File: config.mk
export PLATFORM = ihp-sg13g2
export DESIGN_NAME = reg_file_rename
export DESIGN_NICKNAME = d
export VERILOG_FILES = /design/src/rtl/reg_file_rename_pkg.sv /design/src/rtl/reg_file_rd_port.sv /design/src/rtl/reg_file_rename.sv
export SDC_FILE = /design/constraint.sdc
export NUM_CORES = 2
export LEC_CHECK = 0
export ABC_AREA = 1
export BUFFER_PORTS_ARGS = -buffer_cell sg13g2_buf_4
export CAP_MARGIN = 25
export CELL_PAD_IN_SITES_DETAIL_PLACEMENT = 1
export CELL_PAD_IN_SITES_GLOBAL_PLACEMENT = 1
export CORE_ASPECT_RATIO = 1.2
export CORE_MARGIN = 30
export CORE_UTILIZATION = 45
export CTS_CLUSTER_DIAMETER = 60
export DETAILED_ROUTE_END_ITERATION = 12
export PLACE_DENSITY_LB_ADDON = 0.1
export SYNTH_ARGS = -nofsm -noshare
export SYNTH_HDL_FRONTEND = slang
export SYNTH_SLANG_ARGS = --single-unit
File: constraint.sdc
create_clock -name clk -period 24.6 [get_ports clk]
set_input_delay 3.69 -clock clk [delete_from_list [all_inputs] [get_ports clk]]
set_output_delay 3.69 -clock clk [all_outputs]
set_load 0.005 [all_outputs]
File: src/rtl/reg_file_rename_pkg.sv
// Shared widths and constants for the rename-tagged architectural register file.
// Every other file in this block imports this package.
package reg_file_rename_pkg;

  localparam int XLEN      = 32;
  localparam int REG_IDX_W = 5;
  localparam int ROB_IDX_W = 4;
  localparam int NUM_REGS  = 1 << REG_IDX_W;

  localparam logic [XLEN-1:0]      null32 = '0;
  localparam logic [REG_IDX_W-1:0] null5  = '0;
  localparam logic [ROB_IDX_W-1:0] null4  = '0;

  localparam logic True  = 1'b1;
  localparam logic False = 1'b0;

endpackage

File: src/rtl/reg_file_rd_port.sv
// One combinational read port: returns busy/value/tag for a source register.
// A matching same-cycle commit is forwarded so the decoder sees the fresh value.
module reg_file_rd_port
  import reg_file_rename_pkg::*;
(
  input  logic [REG_IDX_W-1:0] rs_id,
  input  logic                 reg_busy,
  input  logic [ROB_IDX_W-1:0] reg_tag,
  input  logic [XLEN-1:0]      reg_val,
  input  logic                 write_flag,
  input  logic [ROB_IDX_W-1:0] write_idx,
  input  logic [REG_IDX_W-1:0] write_rd,
  input  logic [XLEN-1:0]      new_val,
  output logic                 rs_busy,
  output logic [XLEN-1:0]      rs_val,
  output logic [ROB_IDX_W-1:0] rs_idx
);

  logic bypass;

  assign bypass = write_flag && (write_rd == rs_id) && (rs_id != null5) &&
                  reg_busy && (reg_tag == write_idx);

  always_comb begin
    rs_busy = False;
    rs_val  = null32;
    rs_idx  = null4;
    if (rs_id != null5) begin
      rs_idx = reg_tag;
      if (bypass) begin
        rs_busy = False;
        rs_val  = new_val;
      end else begin
        rs_busy = reg_busy;
        rs_val  = reg_val;
      end
    end
  end

endmodule

File: src/rtl/reg_file_rename.sv
// Architectural register file with per-register busy bit and ROB producer tag.
// Handles rename at issue, commit at retire and a mispredict flush.
module reg_file_rename
  import reg_file_rename_pkg::*;
(
  input  logic                 clk,
  input  logic                 rst,
  input  logic                 rdy,
  input  logic                 jp_wrong,
  input  logic [REG_IDX_W-1:0] rs1_ID,
  input  logic [REG_IDX_W-1:0] rs2_ID,
  output logic                 rs1_busy,
  output logic                 rs2_busy,
  output logic [XLEN-1:0]      rs1_val,
  output logic [XLEN-1:0]      rs2_val,
  output logic [ROB_IDX_W-1:0] rs1_idx,
  output logic [ROB_IDX_W-1:0] rs2_idx,
  input  logic                 upd_flag,
  input  logic [ROB_IDX_W-1:0] upd_idx,
  input  logic [REG_IDX_W-1:0] upd_rd,
  input  logic                 write_flag,
  input  logic [ROB_IDX_W-1:0] write_idx,
  input  logic [REG_IDX_W-1:0] write_rd,
  input  logic [XLEN-1:0]      new_val
);

  logic [NUM_REGS-1:0][XLEN-1:0]      value_q, value_d;
  logic [NUM_REGS-1:0]                busy_q,  busy_d;
  logic [NUM_REGS-1:0][ROB_IDX_W-1:0] tag_q,   tag_d;

  logic commit_en;
  logic rename_en;

  assign commit_en = write_flag && (write_rd != null5);
  assign rename_en = upd_flag && (upd_rd != null5);

  // A flush drops every in-flight mapping but still retires the committing value.
  always_comb begin
    value_d = value_q;
    busy_d  = busy_q;
    tag_d   = tag_q;
    if (jp_wrong) begin
      busy_d = '0;
      if (commit_en) value_d[write_rd] = new_val;
    end else if (rdy) begin
      if (commit_en) begin
        value_d[write_rd] = new_val;
        if ((tag_q[write_rd] == write_idx) && !(rename_en && (upd_rd == write_rd)))
          busy_d[write_rd] = False;
      end
      if (rename_en) begin
        busy_d[upd_rd] = True;
        tag_d[upd_rd]  = upd_idx;
      end
    end
  end

  always_ff @(posedge clk or posedge rst) begin
    if (rst) begin
      value_q <= '0;
      busy_q  <= '0;
      tag_q   <= '0;
    end else begin
      value_q <= value_d;
      busy_q  <= busy_d;
      tag_q   <= tag_d;
    end
  end

  reg_file_rd_port u_rd_port1 (
    .rs_id      (rs1_ID),
    .reg_busy   (busy_q[rs1_ID]),
    .reg_tag    (tag_q[rs1_ID]),
    .reg_val    (value_q[rs1_ID]),
    .write_flag (write_flag),
    .write_idx  (write_idx),
    .write_rd   (write_rd),
    .new_val    (new_val),
    .rs_busy    (rs1_busy),
    .rs_val     (rs1_val),
    .rs_idx     (rs1_idx)
  );

  reg_file_rd_port u_rd_port2 (
    .rs_id      (rs2_ID),
    .reg_busy   (busy_q[rs2_ID]),
    .reg_tag    (tag_q[rs2_ID]),
    .reg_val    (value_q[rs2_ID]),
    .write_flag (write_flag),
    .write_idx  (write_idx),
    .write_rd   (write_rd),
    .new_val    (new_val),
    .rs_busy    (rs2_busy),
    .rs_val     (rs2_val),
    .rs_idx     (rs2_idx)
  );

endmodule

== Word-level counts from Yosys, hierarchy flattened ==
Cells that the tools add are included.
Word-level totals
  register bits after elaboration: 1184
  output and inout port bits: 74
Operators by class
  magnitude comparators: 6
  eq/ne operators: 6
  multiplexer cells: 44
  bitwise logic cells: 4
  reduce and logical (&&, ||, !) cells: 21
Operators with widths (number)
  $mux W1024: 3
  $bwmux W1024: 1
  $mux W32: 14
  $bmux W32 S5: 2
  $demux W32 S5: 1
  $bwmux W128: 1
  $bmux W4 S5: 3
  $and A32 B32 Y32: 1
  $not A32 Y32: 1
  $or A32 B32 Y32: 1
  $lt A5 B6 Y1 const B: 4
  $mux W4: 6
  $demux W4 S5: 1
  $reduce_bool A5 Y1: 4
  $eq A5 B5 Y1: 3
  $logic_and A1 B1 Y1: 14
  $eq A4 B4 Y1: 3
  $bmux W1 S5: 2
  $demux W1 S5: 2
  $ge A5 B1 Y1 const B: 2
  $mux W1: 8
  $reduce_and A3 Y1: 1
  $reduce_bool A2 Y1: 1
  $logic_not A1 Y1: 1
  $not A1 Y1: 1

== Longest topological paths before layout ==
  depth in word-level cells: 14
  depth in mapped cells: 22

== By module ==
From an unflattened synthesis, not the netlist that was laid out.
Second synthesis, totals
  cells, all modules: 8948
  area total of the unflattened synthesis: 123799.9 sq um
Modules (own cells, without submodules)
  reg_file_rename: instances 1, cells each 8532, area an instance 120370.7 sq um, seq. area each 56239.1 sq um
  reg_file_rd_port: instances 2, cells each 208, area an instance 1714.6 sq um, seq. area each 0.0 sq um

== Worst setup path before layout ==
OpenSTA, ideal clock, no wires.
  path kind: in2out
  start: input port rs2_ID[2]
  end: output port rs2_val[0]
  arrival: 4.988 ns
  slack: 15.922 ns
  stages: 19
  buffers on the path: 7
  cells stage by stage: buf_8 inv_4 nor2_2 buf_8 buf_16 buf_8 a221oi_1 a21oi_1 nor2b_2 nand2_2 nand2_1 o21ai_1 nor3_2 buf_8 nand2_2 buf_8 buf_8 o21ai_1 nand2_1
Between the ends
  cells in the longest elaborated chain, start to end: 7
  elaborated cells between the ends (all ways): 15
  classes of those cells: eq/ne (2); mux (8); reduce/logical (5)
RTL lines
  start: declaration: RTL line reg_file_rename.sv:11  | input logic [REG_IDX_W-1:0] rs2_ID,
  parallel branches: the longest is 6 deep, another holds $mux W32
  $mux W32 (*): RTL line reg_file_rd_port.sv:28  | if (rs_id != null5) begin
  end: declaration: RTL line reg_file_rename.sv:15  | output logic [XLEN-1:0] rs2_val,
Mark *: on every way between the ends. The select of a mux whose other input is x is not followed.

== Final worst setup path ==
  start: input port rs2_ID[0]
  end: output port rs2_val[6]
Same word-level chain as after synthesis.

==> run metrics <==
final hold violations 0; Filler cells 18300; violation count after the first detailed-route iteration roughly 5700; core area around 270000 µm²; Period Utilization, post-route between 40% and 50%; Max Cap Violations 0; Setup crit start kind input pin; clock tree buffer depth 4; switching pwr 1.23 mW; RSZ-0062 raised after global routing no; LEAKAGE ~8200 nW; slew margin rel. 56.8%; routed via count approximately 70000; # hold bufs at CTS 0; global-route wire length before repair 582 mm; worst-margin pin slew 1080 ps; Pint 4.49 mW; vias per inst 7.52; critical hold path startpoint value_q[496]$_DFFE_PP0P_; Sw Share between 20 and 25%; clock root buffer buf_16; largest net degree at the start of global routing 17; vias in the first global route roughly 68000; share of layout cells above drive strength 1 5.96%; post-synth cell types 36; min Tclk post-route between 10000 and 15000 ps; wire per inst about 45 µm; xor-xnor portion of the synthesized cell area less than 1%; sequential share of the synthesized area 46.7%; crit path launch rs2_ID[0]; layout net count 9265; post-CTS setup buffer count 0; #FFs+latches synth ~1100; Cells after Synth ~8400; Top Ports between 100 and 150; violated checks max-fanout violations; Slowest-stage cell, CP nor2_1; CP Data Required Time 20910 ps; combinational power share a little over a tenth; Clk pwr share about 36%; PostCTS Resize Cnt 0; Max H-tree Level 5; critical path endpoint category primary output; TritonCTS clock tree built; Worst EP arrival ~7400 ps; Sink Count approximately 1100; Worst Clk Skew approximately 9.4 ps; area grow syn2layout 10.8%; CTS Buf Count roughly 210; Worst-Skew Late Latency 440 ps; DRC Markers 0; RD Place Congestion roughly 0.56; setup violators final 0; Seq pwr share approximately 54%; dpl hpwl 322 mm; Place WS roughly 14000 ps; RR Startpoint tag_q[72]$_DFFE_PP0P_; Clock Pin Slew Worst Setup and Hold Paths approximately 20 ps; maximum VDD drop just under 2 mV; wirelength, routed just over 400 mm; ys flop type dfrbpq_1; mux cell area share after synthesis less than 1%; Simple-Gate Fraction of Synth Area between 10% and 20%; GRT overflow 0; fmax about 90 MHz; Die W between 500 and 600 µm; status finished, violations left; Well Taps 0; Die ar. around 330000 µm²; Total GRT Usage 15.5%; Post-Syn Nets 8504; Fin Setup TNS 0 ps; drt first pass iters 5; Avg Cell Area, Syn about 14 µm²; Min-Delay Path Class register to register; Worst Path Class, Setup input pin to primary output; Critical Path, Cell by Cell buf_4 -> buf_1 -> nor2_1 -> buf_1 -> buf_1 -> buf_1 -> a22oi_1 -> nand2_1 -> a22oi_1 -> nand4_1 -> nand2_2 -> xnor2_1 -> nor2_1 -> nand2_2 -> buf_1 -> buf_1 -> buf_1 -> o21ai_1 -> nand2_1 -> buf_4; CP peak stage delay between 600 and 700 ps; crit-path max FO 8; Port Buf Inserts between 100 and 150; largest family of logic cells by synthesized area compound AO/OA/AOI/OAI gates; Die Span Y roughly 630 µm; compound-cell area share of the yosys netlist 24.9%; Mapped Area ~120000 µm²; initial antenna violation count 4; max-fanout violation count 2; fin worst setup slack 13510 ps; cell area power density between 40 and 50 nW/µm²; Syn. warnings 1; cell mode on critical path buf_1; Slew Limit Fails 0; Routed Antenna Nets 0; cell row count about 150; Starting Density 45.3%
## through the flow
step           hold slack [ps]  utilization (%)  power (mW)  area (µm²)  cells
2_1_floorplan              264                -        3.61      120000   8438
3_3_place_gp               277             46.1        3.64      123000   8984
3_5_place_dp               281             46.1        3.67      123000   8984
4_1_cts                    288             50.2        5.69      133000   9265
5_1_grt                    295             50.2        5.86      133000   9265
6_report                   287             50.2        5.72      133000   9266
## power by group through the flow
stage	logic [mW]	clock network [mW]	registers, mW
6_report	0.597	2.05	3.07
4_1_cts	0.586	2.04	3.07
5_1_grt	0.659	2.11	3.09
2_1_floorplan	0.395	0	3.22
3_3_place_gp	0.561	0	3.08
3_5_place_dp	0.581	0	3.09
## registers in the layout, summed over array words and instances, names as in the netlist
| signal | cells |
|---|---|
| tag_q | 124 |
| value_q | 992 |
| busy_q | 32 |
## cell type report
type | instances | area [µm²] | area share, %
antenna | 1 | 5.44 | 0.00408
inverter | 424 | 2430 | 1.82
timing repair buffer | 1436 | 11400 | 8.57
sequential | 1148 | 56200 | 42.1
clock buffer | 237 | 10500 | 7.86
multi-input combinational | 5976 | 52500 | 39.4
clock inverter | 44 | 314 | 0.235
## cell usage after synthesis (2+ instances only)
cell	number	share of area (%)
nand4_1	13	0.12
inv_16	2	0.057
inv_2	12	0.072
a21o_1	15	0.16
o21ai_1	1713	13
a22oi_1	322	2.9
and2_1	9	0.068
xnor2_1	7	0.084
buf_16	16	0.60
buf_8	64	1.3
nand3b_1	6	0.063
nor2_1	270	1.6
nand3_1	687	5.2
dfrbpq_1	1148	47
nand2_2	62	0.56
nor3_2	8	0.11
nor2b_1	43	0.32
nor2_2	45	0.41
inv_1	404	1.8
nand2_1	1573	9.5
a21oi_1	1019	7.7
buf_4	58	0.70
nor2b_2	16	0.17
xor2_1	5	0.060
buf_1	378	2.3
nor3_1	26	0.20
inv_8	2	0.030
a221oi_1	104	1.3
inv_4	4	0.036
nand2b_1	28	0.21
buf_2	374	2.8
## cells by family after synthesis
family | Yosys count
and+or+nand+nor | 2789
xor gates and xnor gates | 12
AOI/OAI and AO/OA | 3174
DFF | 1148
buffers and inverters | 1314
muxes | 1
## cell usage in the layout, fill, tap and decap left out, types with 6 or more instances in the layout
| cell | synthesis | layout |
|---|---|---|
| buf_8 | 64 | 12 |
| nand3b_1 | 6 | 6 |
| nor3_1 | 26 | 26 |
| a221oi_1 | 104 | 104 |
| nand3_1 | 687 | 687 |
| buf_16 | 16 | 225 |
| inv_2 | 12 | 26 |
| nand2b_1 | 28 | 28 |
| xnor2_1 | 7 | 7 |
| a21oi_1 | 1019 | 1019 |
| nand2_1 | 1573 | 1573 |
| inv_1 | 404 | 425 |
| nor2_1 | 270 | 270 |
| nor2b_2 | 16 | 16 |
| o21ai_1 | 1713 | 1713 |
| inv_4 | 4 | 13 |
| dfrbpq_1 | 1148 | 1148 |
| nand4_1 | 13 | 13 |
| nor2_2 | 45 | 45 |
| and2_1 | 9 | 9 |
| nor3_2 | 8 | 8 |
| nor2b_1 | 43 | 43 |
| a21o_1 | 15 | 15 |
| a22oi_1 | 322 | 322 |
| buf_4 | 58 | 139 |
| buf_1 | 378 | 1297 |
| nand2_2 | 62 | 62 |
## routing by layer
metal	vias to the layer above	track usage, %	wire length [µm]
Metal1	31500	-	-
Metal2	34800	36.6	196000
Metal3	3298	24.9	185000
Metal4	97	1.28	30600
Metal5	-	0.0843	1380
## worst paths after layout
kind                                            end  slack (ps)  cells after the start
min reg2reg                value_q[496]$_DFFE_PP0P_         290                      2
max                                      rs2_val[6]       13510                     20
max reg2reg                   busy_q[6]$_DFFE_PP0P_       22510                     15
max in group asynchronous  value_q[246]$_DFFE_PP0P_       18100                     12
min                        value_q[496]$_DFFE_PP0P_         290                      2
min in group asynchronous  value_q[483]$_DFFE_PP0P_        3550                      2
## critical path, delay by kind of cell
family          cells  cell delay, ps
xor+xnor            1             110
simple gates        7            1600
buf+inv             9            1700
compound gates      3             270
(Power assumes the default switching activity.)
